--- config.mk ---
export PLATFORM = asap7
export DESIGN_NAME = interrupt_controller_flat
export DESIGN_NICKNAME = d
export VERILOG_FILES = /design/src/rtl/interrupt_controller_pkg.sv /design/src/rtl/interrupt_controller_if.sv /design/src/rtl/interrupt_controller_priority_enc.sv /design/src/rtl/interrupt_controller.sv /design/src/flat_wrapper.sv
export SDC_FILE = /design/constraint.sdc
export NUM_CORES = 1
export LEC_CHECK = 0
export BUFFER_PORTS_ARGS = -buffer_cell BUFx2_ASAP7_75t_R
export CAP_MARGIN = 20
export CORE_MARGIN = 1
export CORE_UTILIZATION = 41
export CORNER = BC
export DETAILED_ROUTE_END_ITERATION = 12
export GPL_TIMING_DRIVEN = 0
export PLACE_DENSITY = 0.76
export SYNTH_ARGS = -nofsm -noshare
export SYNTH_HDL_FRONTEND = slang
export SYNTH_HIERARCHICAL = 1
export SYNTH_MINIMUM_KEEP_SIZE = 0
export SYNTH_SLANG_ARGS = --single-unit
--- constraint.sdc ---
# times in ps, capacitances in fF
create_clock -name clk -period 160 [get_ports clk]
set_clock_uncertainty 20 [all_clocks]
set_input_delay 32 -clock clk [delete_from_list [all_inputs] [get_ports clk]]
set_output_delay 32 -clock clk [all_outputs]
set_load 10 [all_outputs]
--- src/rtl/interrupt_controller_pkg.sv ---
// Shared processor constants: widths, opcodes, vector base and the interrupt FSM state type.
package proc_pkg;

  localparam int unsigned NUM_IRQ  = 4;
  localparam int unsigned IRQ_ID_W = 2;
  localparam int unsigned INS_W    = 20;
  localparam int unsigned OPC_W    = 5;
  localparam int unsigned VEC_W    = 8;

  localparam logic [VEC_W-1:0] VEC_BASE = 8'hF0;

  localparam logic [OPC_W-1:0] OPC_RET = 5'b10000;
  localparam logic [OPC_W-1:0] OPC_JMP = 5'b11000;
  localparam logic [OPC_W-1:0] OPC_JC  = 5'b11100;
  localparam logic [OPC_W-1:0] OPC_JNC = 5'b11101;
  localparam logic [OPC_W-1:0] OPC_JZ  = 5'b11110;
  localparam logic [OPC_W-1:0] OPC_JNZ = 5'b11111;

  typedef enum logic [1:0] {
    ST_IDLE      = 2'd0,
    ST_WAIT_SAFE = 2'd1,
    ST_FIRE      = 2'd2,
    ST_SERVICE   = 2'd3
  } irq_state_e;

  function automatic logic is_ret(input logic [OPC_W-1:0] opc);
    return opc == OPC_RET;
  endfunction

  // All jump-class opcodes share the 2'b11 prefix.
  function automatic logic is_jump(input logic [OPC_W-1:0] opc);
    return opc[OPC_W-1 -: 2] == OPC_JMP[OPC_W-1 -: 2];
  endfunction

endpackage

--- src/rtl/interrupt_controller_if.sv ---
// Request/mask/pipeline inputs and interrupt outputs between the execute stage and the controller.
interface interrupt_controller_if;
  import proc_pkg::*;

  logic [NUM_IRQ-1:0]  irq_req;
  logic                mask_we;
  logic [NUM_IRQ-1:0]  mask_din;
  logic [INS_W-1:0]    ins;
  logic                pc_mux_sel;
  logic                interrupt;
  logic [IRQ_ID_W-1:0] irq_id;
  logic [VEC_W-1:0]    irq_vector;
  logic                in_service;
  logic [NUM_IRQ-1:0]  pending;

  modport master (
    output irq_req, mask_we, mask_din, ins, pc_mux_sel,
    input  interrupt, irq_id, irq_vector, in_service, pending
  );

  modport slave (
    input  irq_req, mask_we, mask_din, ins, pc_mux_sel,
    output interrupt, irq_id, irq_vector, in_service, pending
  );
endinterface

--- src/rtl/interrupt_controller_priority_enc.sv ---
// Fixed-priority encoder: lowest set bit of the eligible vector wins.
module irq_priority_enc
  import proc_pkg::*;
(
  input  logic [NUM_IRQ-1:0]  eligible_i,
  output logic [IRQ_ID_W-1:0] idx_o,
  output logic                valid_o
);

  // Scan high to low so the lowest index overwrites last.
  always_comb begin
    idx_o   = '0;
    valid_o = 1'b0;
    for (int i = NUM_IRQ - 1; i >= 0; i--) begin
      if (eligible_i[i]) begin
        idx_o   = IRQ_ID_W'(i);
        valid_o = 1'b1;
      end
    end
  end

endmodule

--- src/rtl/interrupt_controller.sv ---
// Edge-latched, masked, fixed-priority interrupt controller that fires one pulse
// only when no control transfer is in flight and blocks until the handler's RET.
module interrupt_controller
  import proc_pkg::*;
(
  input  logic                   clk,
  input  logic                   reset,
  interrupt_controller_if.slave  bus
);

  irq_state_e          state_q, state_d;
  logic [NUM_IRQ-1:0]  irq_prev_q;
  logic [NUM_IRQ-1:0]  pending_q, pending_d;
  logic [NUM_IRQ-1:0]  mask_q, mask_d;
  logic [IRQ_ID_W-1:0] irq_id_q, irq_id_d;

  logic [NUM_IRQ-1:0]  edge_c;
  logic [NUM_IRQ-1:0]  clr_c;
  logic [NUM_IRQ-1:0]  eligible_c;
  logic [IRQ_ID_W-1:0] win_idx_c;
  logic                win_valid_c;
  logic [OPC_W-1:0]    opc_c;
  logic                safe_c;
  logic                unused_ins_c;

  assign opc_c        = bus.ins[INS_W-1 -: OPC_W];
  assign unused_ins_c = ^bus.ins[INS_W-OPC_W-1:0];
  assign safe_c       = ~bus.pc_mux_sel & ~is_jump(opc_c) & ~is_ret(opc_c);
  assign edge_c       = bus.irq_req & ~irq_prev_q;
  assign eligible_c   = pending_q & mask_q;

  irq_priority_enc u_prio (
    .eligible_i (eligible_c),
    .idx_o      (win_idx_c),
    .valid_o    (win_valid_c)
  );

  // Next-state, arbitration commit and grant clear.
  always_comb begin
    state_d  = state_q;
    irq_id_d = irq_id_q;
    clr_c    = '0;
    unique case (state_q)
      ST_IDLE: begin
        if (win_valid_c) begin
          irq_id_d = win_idx_c;
          state_d  = ST_WAIT_SAFE;
        end
      end
      ST_WAIT_SAFE: begin
        if (safe_c) state_d = ST_FIRE;
      end
      ST_FIRE: begin
        clr_c   = NUM_IRQ'(1) << irq_id_q;
        state_d = ST_SERVICE;
      end
      ST_SERVICE: begin
        if (is_ret(opc_c)) state_d = ST_IDLE;
      end
      default: state_d = ST_IDLE;
    endcase
  end

  // A fresh edge on the granted line in the FIRE cycle keeps its pending bit.
  assign pending_d = (pending_q & ~clr_c) | edge_c;
  assign mask_d    = bus.mask_we ? bus.mask_din : mask_q;

  always_ff @(posedge clk) begin
    if (reset) begin
      state_q    <= ST_IDLE;
      irq_prev_q <= '0;
      pending_q  <= '0;
      mask_q     <= '0;
      irq_id_q   <= '0;
    end else begin
      state_q    <= state_d;
      irq_prev_q <= bus.irq_req;
      pending_q  <= pending_d;
      mask_q     <= mask_d;
      irq_id_q   <= irq_id_d;
    end
  end

  assign bus.interrupt  = (state_q == ST_FIRE);
  assign bus.in_service = (state_q == ST_FIRE) || (state_q == ST_SERVICE);
  assign bus.irq_id     = irq_id_q;
  assign bus.irq_vector = VEC_BASE | VEC_W'({irq_id_q, 2'b00});
  assign bus.pending    = pending_q;

endmodule

--- src/flat_wrapper.sv ---
// flat-port wrapper written by rule: the top's interface ports become plain ports
module interrupt_controller_flat import proc_pkg::*;
  (clk, reset, bus_irq_req, bus_mask_we, bus_mask_din, bus_ins, bus_pc_mux_sel, bus_interrupt, bus_irq_id, bus_irq_vector, bus_in_service, bus_pending);
  interrupt_controller_if bus_i ();
  input  logic clk;
  input  logic reset;
  input wire logic [$bits(bus_i.irq_req)-1:0] bus_irq_req;
  input wire logic [$bits(bus_i.mask_we)-1:0] bus_mask_we;
  input wire logic [$bits(bus_i.mask_din)-1:0] bus_mask_din;
  input wire logic [$bits(bus_i.ins)-1:0] bus_ins;
  input wire logic [$bits(bus_i.pc_mux_sel)-1:0] bus_pc_mux_sel;
  output wire logic [$bits(bus_i.interrupt)-1:0] bus_interrupt;
  output wire logic [$bits(bus_i.irq_id)-1:0] bus_irq_id;
  output wire logic [$bits(bus_i.irq_vector)-1:0] bus_irq_vector;
  output wire logic [$bits(bus_i.in_service)-1:0] bus_in_service;
  output wire logic [$bits(bus_i.pending)-1:0] bus_pending;
  assign bus_i.irq_req = bus_irq_req;
  assign bus_i.mask_we = bus_mask_we;
  assign bus_i.mask_din = bus_mask_din;
  assign bus_i.ins = bus_ins;
  assign bus_i.pc_mux_sel = bus_pc_mux_sel;
  assign bus_interrupt = bus_i.interrupt;
  assign bus_irq_id = bus_i.irq_id;
  assign bus_irq_vector = bus_i.irq_vector;
  assign bus_in_service = bus_i.in_service;
  assign bus_pending = bus_i.pending;
  interrupt_controller u_core (.clk(clk), .reset(reset), .bus(bus_i));
endmodule
==> impl_metrics.csv, run 1 <==
group,metric,value,unit
run_status,status,"complete, but fails checks",
run_status,violations,"setup timing",
routing,drc,0,
routing,drtPass1Iterations,3,
die,die_x,7.30,µm
sta,post-route-min-period,180,ps
die,die_area,53.3,µm²
worst_setup_path,required,108,ps
die,num_rows,19,
worst_hold_path,hp-class,"primary input to flop",
final_layout,multi_input_area,5.58,µm²
placement,place_congestion,0.497,
worst_setup_path,r2r_end,"u_core/bus.irq_id[0]",
worst_setup_path,crit_path_end_kind,"output port",
global_route,gr-total-overflow,0,
final_layout,fillers,135,
final_layout,diodes,0,
power,leakage,12.1,nW
die,initial_utilization,42.9,%
worst_setup_path,arrival,128,ps
sta,rsz0062_at_grt,"yes",
worst_setup_path,crit_path_max_incr_delay,49,ps
worst_setup_path,crit_chain,"INVx2 -> BUFx3 -> BUFx6f",
sta,period_share,112,%
worst_setup_path,reg2reg_slack,-10,ps
worst_setup_path,cp-start-kind,"flop",
final_layout,register_area,4.68,µm²
global_route,grt_pass1_vias,1040,
cts,insertion_delay,33,ps
worst_setup_path,r2r_start,"u_core/bus.pending[3]",
logic_synthesis,syn_area,11.5,µm²
cts,cts.clk_slew.worst_paths,22,ps
logic_synthesis,synthFlopType,"DFFHQNx1",
logic_synthesis,yosys.area.top_type,"DFFHQNx1",
global_route,gr-usage-all-layers,6.38,%
logic_synthesis,syn-instance-count,92,
sta,relSlewSlack,85.6,%
sta,fin_ws,-19.9,ps
worst_setup_path,criticalPathCategory,"flop to output port",
routing,wirelength_m2,85,µm
die,die_h,7.30,µm
worst_setup_path,startpoint,"u_core/bus.irq_id[1]",
sta,max_freq,5.56,GHz
power,vdd_ir_drop_max,10.1,mV
placement,dpl.hpwl,182,µm
die,io_pins,48,
power,fin_total_pwr,0.000444,W
logic_synthesis,synth-seq-cells,16,
sta,drv_slew,0,
logic_synthesis,synth.area.top_cells,"DFFHQNx1, OA211x2, AND2x2",
sta,worst_pin_slew,45.9,ps
logic_synthesis,synth_top_cell_area_share,40.5,%
routing,via_per_inst,5.46,
routing,m4_length,22,µm
logic_synthesis,synthTopCellsByCount,"DFFHQNx1, INVx1, OA211x2",
sta,finalSetupViolCount,11,
cts,cts_tree,"done",
logic_synthesis,ys_warn_count,34,
final_layout,drive_gt1_share,63.4,%
die,core_area,26.9,µm²
final_layout,fin_nets,178,
placement,pre_cts_ws,-13.6,ps
routing,drt_iter0_markers,9,
placement,post_dp_cell_area,14.9,µm²
global_route,grt_max_degree,11,
cts,clk_path_buf_depth,2,
worst_setup_path,critPathCapture,"bus_irq_vector[3]",
routing,ant_nets,0,
worst_setup_path,critPathBufInv,3,
routing,routed_wl,251,µm
flow_run,drv_cap,0,
power,cellPowerDensity,24900,mW/mm²
cts,ctsHtreeMaxLevel,1,
final_layout,design_area,17.8,µm²
worst_setup_path,crit_path_max_fanout,4,
worst_setup_path,r2r_cells,5,
worst_setup_path,slowest_stage,"DFFHQNx1",
routing,dr_total_vias,1000,
logic_synthesis,ys_seq_area_share,40.5,%
logic_synthesis,async_flop_share,0,%
logic_synthesis,syn_area_per_cell,0.125,µm²
cts,cts_buffers,3,
cts,clock_sinks,16,
worst_setup_path,crit_family,"flip-flops",
routing,wl_per_cell,1.37,µm
global_route,grt_pass1_wl,421,µm
placement,port_buffers,26,
cts,root_buffer,"BUFx2",
worst_setup_path,crit_cells,3,
logic_synthesis,synth_cell_types,22,
logic_synthesis,yosys.cell_count.top_type,"DFFHQNx1",
routing,wl_m3,126,µm
sta,finalHoldViolations,0,
final_layout,area_growth,54.6,%
## cell families after synthesis
group	count (synthesis)	synth area share, %
other	2	0.759
AOI/OAI and AO/OA	17	19.3
buffers and inverters	24	12.0
DFF	16	40.5
and+or+nand+nor	33	27.4
## worst min-delay path by stage
stage	from	to	slack [ps]	depth (start not counted)
after floorplan	bus_irq_req[0]	u_core/irq_prev_q[0]	15	1
after global placement	bus_irq_req[1]	u_core/irq_prev_q[1]	28	2
after detailed placement	bus_irq_req[1]	u_core/irq_prev_q[1]	28	2
after CTS	bus_irq_req[2]	u_core/irq_prev_q[2]	2	3
after global routing	bus_irq_req[2]	u_core/irq_prev_q[2]	2	3
final	bus_irq_req[2]	u_core/irq_prev_q[2]	2	3
## routing by layer
layer,global-route usage [%],vias to the layer above,share of wire [%]
M2,11.2,516,34
M3,13.6,59,50
M5,3.32,0,6.4
M6,0,0,0
M7,0,-,0
M4,3.09,23,8.8
M1,-,402,-
## what timing repair did
item / 4_1_cts / 5_1_grt
cloned: 0 / 0
setup endpoints to repair: 13 / 13
endpoints found under the hold margin: 9 / 0
hold buffers: 9 / 0
pin swaps: 1 / 2
resized for setup: 35 / 3
setup buffers: 8 / 3
## area by class of cell
class / instances / area share [%]
buffer: 9 / 3.84
clock buffer: 4 / 1.88
multi-input combinational: 50 / 31.3
timing repair buffer: 46 / 25.0
tap: 38 / 6.21
sequential: 16 / 26.2
inverter: 14 / 4.01
tie: 6 / 1.47
## power by group
part | leakage [nW] | switching [W] | internal, W | total [W]
sequential | 2.61 | 0.0000108 | 0.000166 | 0.000177
combinational | 9.32 | 0.0000942 | 0.0000818 | 0.000176
clock | 0.217 | 0.0000504 | 0.0000404 | 0.0000909
## cells in the final DEF, fill, tap and decap left out
cell type	count
BUFx2	36
DFFHQNx1	15
BUFx3	12
OA211x2	11
INVx1	9
BUFx6f	8
AND2x2	8
NOR2x1	7
NAND2x1	7
OR5x1	5
INVx2	4
TIEHIx1	4
BUFx12f	2
OR2x2	2
TIELOx1	2
BUFx4f	1
INVx4	1
AND2x4	1
NAND3x2	1
AO211x2	1
AO31x2	1
AO32x1	1
AND5x1	1
OAI22x1	1
DFFHQNx2	1
AOI21x1	1
OR4x2	1
OA21x2	1
## worst register-to-register path: stages, from the launching register on
cell	delay, ps
DFFHQNx1	45
NOR2x1	18
OR4x2	37
NAND3x2	16
NAND2x1	7
OA211x2	25
## metrics by stage
step                setup TNS, ps  instances  util [%]  hold slack [ps]
global placement            -38.6        160      55.3             27.9
detailed placement          -44.8        160      55.3             28.0
finish                      -97.3        183      66.4             1.94
global route                 -131        183      66.4             1.84
CTS                         -84.7        181      65.2             2.06
floorplan                   -21.7         96         -             15.0
## sequential cells by signal, indices dropped and copies added, names as in the netlist
name,flops
u_core/bus.pending,4
u_core/state_q,2
u_core/mask_q,4
u_core/irq_prev_q,4
u_core/bus.irq_id,2
No activity file was read; power rests on OpenSTA's default activity.
==> inputs of run 2 (changes only) <==
Settings changed: TNS_END_PERCENT set to 30.
==> impl_metrics.csv, run 2 (same netlist as run 1, synthesis figures left out) <==
group,metric,value,unit
worst_hold_path,hold_end,"u_core/irq_prev_q[1]",
placement,pre_cts_ws,-19.7,ps
final_layout,final_common_cell,"BUFx2",
worst_setup_path,r2r_start,"u_core/mask_q[1]",
die,die_h,7.30,µm
sta,max_freq,5.72,GHz
die,initial_utilization,42.9,%
power,fin_total_pwr,0.000414,W
power,clockPowerShare,16.7,%
flow_run,drv_cap,0,
routing,drc,0,
sta,rsz0062_at_grt,"yes",
global_route,gr-usage-all-layers,5.79,%
cts,cts_buffers,3,
routing,wl_m3,114,µm
routing,drt_iter0_markers,1,
routing,routed_wl,236,µm
final_layout,diodes,0,
routing,m4_length,25,µm
cts,cts_tree,"done",
routing,ant_nets,0,
worst_hold_path,min_from,"bus_irq_req[1]",
global_route,grt_max_degree,11,
cts,insertion_delay,31,ps
worst_setup_path,critPathBufInv,3,
power,pwr-share-seq,42.6,%
sta,finalSetupViolCount,7,
worst_setup_path,arrival,123,ps
final_layout,final_cell_mix,"BUFx2, DFFHQNx1, INVx1, OA211x2",
placement,dpl.hpwl,178,µm
routing,wl_per_cell,1.31,µm
run_status,status,"complete, but fails checks",
placement,port_buffers,26,
worst_setup_path,crit_path_max_fanout,3,
worst_setup_path,reg2reg_slack,-13,ps
global_route,grt_pass1_vias,972,
sta,fin_ws,-14.8,ps
worst_setup_path,required,108,ps
worst_setup_path,crit_family,"flip-flops",
die,die_x,7.30,µm
power,switching_power,0.000145,W
worst_setup_path,criticalPathCategory,"flop to output port",
global_route,grt_pass1_wl,374,µm
worst_setup_path,crit_path_max_incr_delay,40,ps
final_layout,drive_gt1_share,59.9,%
final_layout,fin_nets,176,
final_layout,register_area,4.67,µm²
sta,period_share,109,%
sta,relSlewSlack,85.8,%
placement,place_congestion,0.473,
die,die_area,53.3,µm²
worst_setup_path,slowest_stage,"DFFHQNx1",
power,leakage,11.7,nW
cts,cts.clk_slew.worst_paths,19,ps
power,cellPowerDensity,24000,mW/mm²
cts,clk_path_buf_depth,2,
routing,via_per_inst,5.32,
cts,root_buffer,"BUFx2",
final_layout,fillers,144,
final_layout,multi_input_area,5.45,µm²
routing,dr_total_vias,958,
die,core_area,26.9,µm²
power,p_int,0.000269,W
sta,post-route-min-period,175,ps
worst_setup_path,r2r_cells,5,
worst_hold_path,hp-class,"primary input to flop",
sta,worst_pin_slew,45.5,ps
worst_setup_path,startpoint,"u_core/state_q[1]",
final_layout,post-route-util,64.3,%
cts,clock_sinks,16,
sta,hold_slack,4.24,ps
worst_hold_path,hold_depth,3,
global_route,gr-total-overflow,0,
power,switching_share,35.1,%
sta,drv_slew,0,
worst_setup_path,cp-start-kind,"flop",
routing,wirelength_m2,72,µm
worst_setup_path,r2r_end,"u_core/bus.irq_id[0]",
final_layout,area_growth,49.8,%
power,vdd_ir_drop_max,9.36,mV
die,io_pins,48,
sta,finalHoldViolations,0,
die,num_rows,19,
worst_setup_path,crit_path_end_kind,"output port",
routing,drtPass1Iterations,3,
run_status,violations,"setup timing",
cts,ctsHtreeMaxLevel,1,
power,pwr-share-comb,40.7,%
worst_setup_path,crit_chain,"BUFx6f -> INVx4 -> AND2x4 -> BUFx12f",
run 2: cell types whose count changed in the layout (fill, tap and decap cells not counted), sizes merged:
cell	change
BUF	-3
run 2: routing by layer:
layer  GRT usage [%]  vias to the layer above  share of wire (%)
M1                 -                      398                  -
M2              9.21                      481                 31
M3              12.1                       55                 48
M4              2.68                       24                 11
M5              4.57                        0                 10
M6                 0                        0                  0
M7                 0                        -                  0
run 2: cell type report:
type | instances | share of cell area, %
well taps | 38 | 6.41
tie cells | 6 | 1.52
multi-input cells | 50 | 31.6
inverters | 14 | 3.97
repair buffers | 43 | 23.5
clock buffers | 3 | 1.27
flip-flops and latches | 16 | 27.0
plain buffers | 10 | 4.81
run 2: worst max-delay path by stage:
stage,end,slack [ps],cells after the start
after floorplan,u_core/bus.irq_id[0],-14,5
after global placement,u_core/bus.irq_id[0],-19,5
after detailed placement,u_core/bus.irq_id[0],-20,5
after CTS,bus_interrupt,-14,4
after global routing,bus_interrupt,-19,4
final,bus_interrupt,-15,4
run 2: through the flow:
stage          TNS [ps]  instance area (µm²)  instances
2_1_floorplan     -31.5                 11.7         96
3_3_place_gp      -45.2                 14.7        160
3_5_place_dp      -47.8                 14.7        160
4_1_cts           -66.3                 17.0        179
5_1_grt            -104                 17.3        180
6_report          -69.3                 17.3        180
run 2: power by group through the flow:
stage	Combinational (W)	Sequential (W)	Clock, W
after floorplan	0.000102	0.000182	0
after global placement	0.000128	0.000183	0
after detailed placement	0.000129	0.000183	0
after CTS	0.000162	0.000177	0.0000703
after global routing	0.000173	0.000177	0.0000736
final	0.000168	0.000177	0.0000693
run 2: repair_timing:
| item | CTS | global route |
|---|---|---|
| setup buffers | 7 | 1 |
| gates resized for setup | 28 | 7 |
| setup endpoints to repair | 13 | 17 |
| cloned | 0 | 0 |
| pin swaps | 2 | 0 |
| hold buffers | 9 | 0 |
| hold endpoints to repair | 9 | 0 |
run 2: worst min-delay path, cell delays in order:
cell    delay (ps)
BUFx2           10
BUFx2           12
AND2x2          14
==> inputs of run 3 (changes only) <==
Settings changed: ABC_AREA set to 1, PLACE_DENSITY 0.76 to 0.74.
==> impl_metrics.csv, run 3 <==
group,metric,value,unit
worst_setup_path,required,166,ps
worst_setup_path,slowest_stage,"DFFHQNx1",
cts,insertion_delay,33,ps
global_route,grt_pass1_wl,419,µm
routing,routed_wl,269,µm
worst_setup_path,criticalPathCategory,"flop to flop",
sta,period_share,108,%
worst_setup_path,crit_chain,"NOR2x1 -> NOR2x2 -> NAND2x2 -> INVx2 -> AND3x4 -> INVx4 -> NAND2x2 -> NOR2x1 -> AOI21x1",
logic_synthesis,synth.area.top_cells,"DFFHQNx1, NAND2x1, NOR2x1",
final_layout,final_cell_mix,"BUFx2, BUFx3, DFFHQNx1",
worst_setup_path,crit_family,"simple AND/OR/NAND/NOR gates",
sta,relSlewSlack,85.1,%
die,io_pins,48,
sta,rsz0062_at_grt,"yes",
worst_setup_path,arrival,178,ps
sta,max_freq,5.78,GHz
flow_run,drv_cap,0,
power,leakage,13.7,nW
cts,ctsHtreeMaxLevel,1,
routing,drtPass1Iterations,2,
logic_synthesis,synth_cell_types,24,
worst_setup_path,crit_path_end_kind,"flop",
routing,ant_nets,0,
logic_synthesis,syn_area_per_cell,0.120,µm²
die,die_area,59.9,µm²
cts,cts.clk_slew.worst_paths,22,ps
placement,dpl.hpwl,183,µm
global_route,gr-usage-all-layers,5.52,%
final_layout,final_common_cell,"BUFx2",
placement,pre_cts_ws,-25.8,ps
power,cellPowerDensity,34900,mW/mm²
logic_synthesis,ys_seq_area_share,34.5,%
routing,drc,0,
routing,wl_per_cell,1.25,µm
final_layout,drive_gt1_share,60.8,%
logic_synthesis,synthTopCellsByCount,"DFFHQNx1, INVx1, NAND2x1",
global_route,grt_max_degree,11,
logic_synthesis,yosys.area.top_type,"DFFHQNx1",
cts,clk_path_buf_depth,2,
logic_synthesis,async_flop_share,0,%
sta,finalSetupViolCount,12,
routing,via_per_inst,5.00,
final_layout,diodes,0,
sta,fin_ws,-13.0,ps
final_layout,design_area,20.4,µm²
die,die_h,7.74,µm
cts,cts_tree,"done",
worst_setup_path,critPathBufInv,2,
final_layout,fin_nets,209,
routing,drt_iter0_markers,3,
worst_hold_path,hp-class,"primary input to flop",
sta,drv_slew,0,
power,vdd_ir_drop_max,16.5,mV
logic_synthesis,syn_area,13.5,µm²
sta,post-route-min-period,173,ps
global_route,grt_pass1_vias,1050,
logic_synthesis,synth_top_cell_area_share,34.5,%
run_status,violations,"setup timing",
global_route,gr-total-overflow,0,
worst_setup_path,crit_path_max_fanout,2,
sta,finalHoldViolations,0,
logic_synthesis,synth-seq-cells,16,
die,die_x,7.74,µm
logic_synthesis,syn-instance-count,113,
placement,port_buffers,26,
die,initial_utilization,44.1,%
final_layout,post-route-util,66.8,%
logic_synthesis,ys_warn_count,34,
cts,root_buffer,"BUFx2",
worst_setup_path,crit_path_max_incr_delay,46,ps
die,core_area,30.6,µm²
die,num_rows,20,
final_layout,area_growth,51.2,%
placement,place_congestion,0.474,
placement,post_dp_cell_area,16.8,µm²
worst_setup_path,cp-start-kind,"flop",
logic_synthesis,synthFlopType,"DFFHQNx1",
sta,worst_pin_slew,47.8,ps
run_status,status,"complete, but fails checks",
cts,clock_sinks,16,
cts,cts_buffers,3,
routing,dr_total_vias,1079,
power,fin_total_pwr,0.000713,W
==> run 3: final cells by class <==
type / count / area, µm²
Buffer: 10 / 0.846
Clock buffer: 4 / 0.335
Fill cell: 158 / 10.2
Inverter: 22 / 1.22
Multi-Input combinational cell: 63 / 6.90
Sequential cell: 16 / 4.68
Tap cell: 40 / 1.17
Tie cell: 6 / 0.262
Timing Repair Buffer: 55 / 5.03
==> run 3: stage by stage <==
step                      cells  hold WS [ps]  TNS [ps]
after floorplan             117          14.2     -93.7
after global placement      183          16.9     -79.7
after detailed placement    183          16.8     -86.3
after CTS                   207         0.768     -95.5
after global routing        216         0.836      -129
final                       216          1.65     -78.2
==> run 3: report_power, final <==
group | total, W | internal, W | leakage [nW] | switching, W
sequential | 0.000198 | 0.000182 | 2.59 | 0.0000157
clock | 0.0000913 | 0.0000404 | 0.217 | 0.0000509
combinational | 0.000424 | 0.000187 | 10.9 | 0.000237
total | 0.000713 | 0.000410 | 13.7 | 0.000304
==> run 3: final timing paths <==
| kind | from | to | slack, ps | cells past startpoint |
|---|---|---|---|---|
| max reg2reg | u_core/bus.pending[1] | u_core/state_q[0] | -13 | 9 |
| max | u_core/bus.pending[1] | u_core/state_q[0] | -13 | 9 |
| min | bus_irq_req[2] | u_core/irq_prev_q[2] | 2 | 3 |
| min reg2reg | u_core/irq_prev_q[2] | u_core/bus.pending[2] | 17 | 1 |
==> run 3: worst min-delay path, delay by kind of cell <==
family                 cells  cell delay, ps
buffers and inverters      2              22
and+or+nand+nor            1              13
==> run 3: timing repair <==
item,CTS,global route
hold endpoints to repair,10,0
hold buffers,9,0
pin swaps,9,5
resized for setup,35,7
setup endpoints to repair,14,14
setup buffers,11,9
gates cloned,0,0
==> run 3: logic make-up after synthesis <==
group,after synthesis,share of synthesized area [%]
flops,16,34.5
simple gates,42,32.7
compound gates,21,17.9
other cells,2,0.647
buf+inv,32,14.2
==> run 3: metal layers <==
layer | up-vias | share of wire (%) | global-route usage (%) | routed length, µm
M6 | 0 | 0 | 0 | 0
M3 | 58 | 49 | 11.6 | 132
M7 | - | 0 | 0 | 0
M4 | 24 | 9.7 | 3.43 | 26
M2 | 535 | 34 | 9.62 | 92
M1 | 462 | - | - | -
M5 | 0 | 6.7 | 2.36 | 18
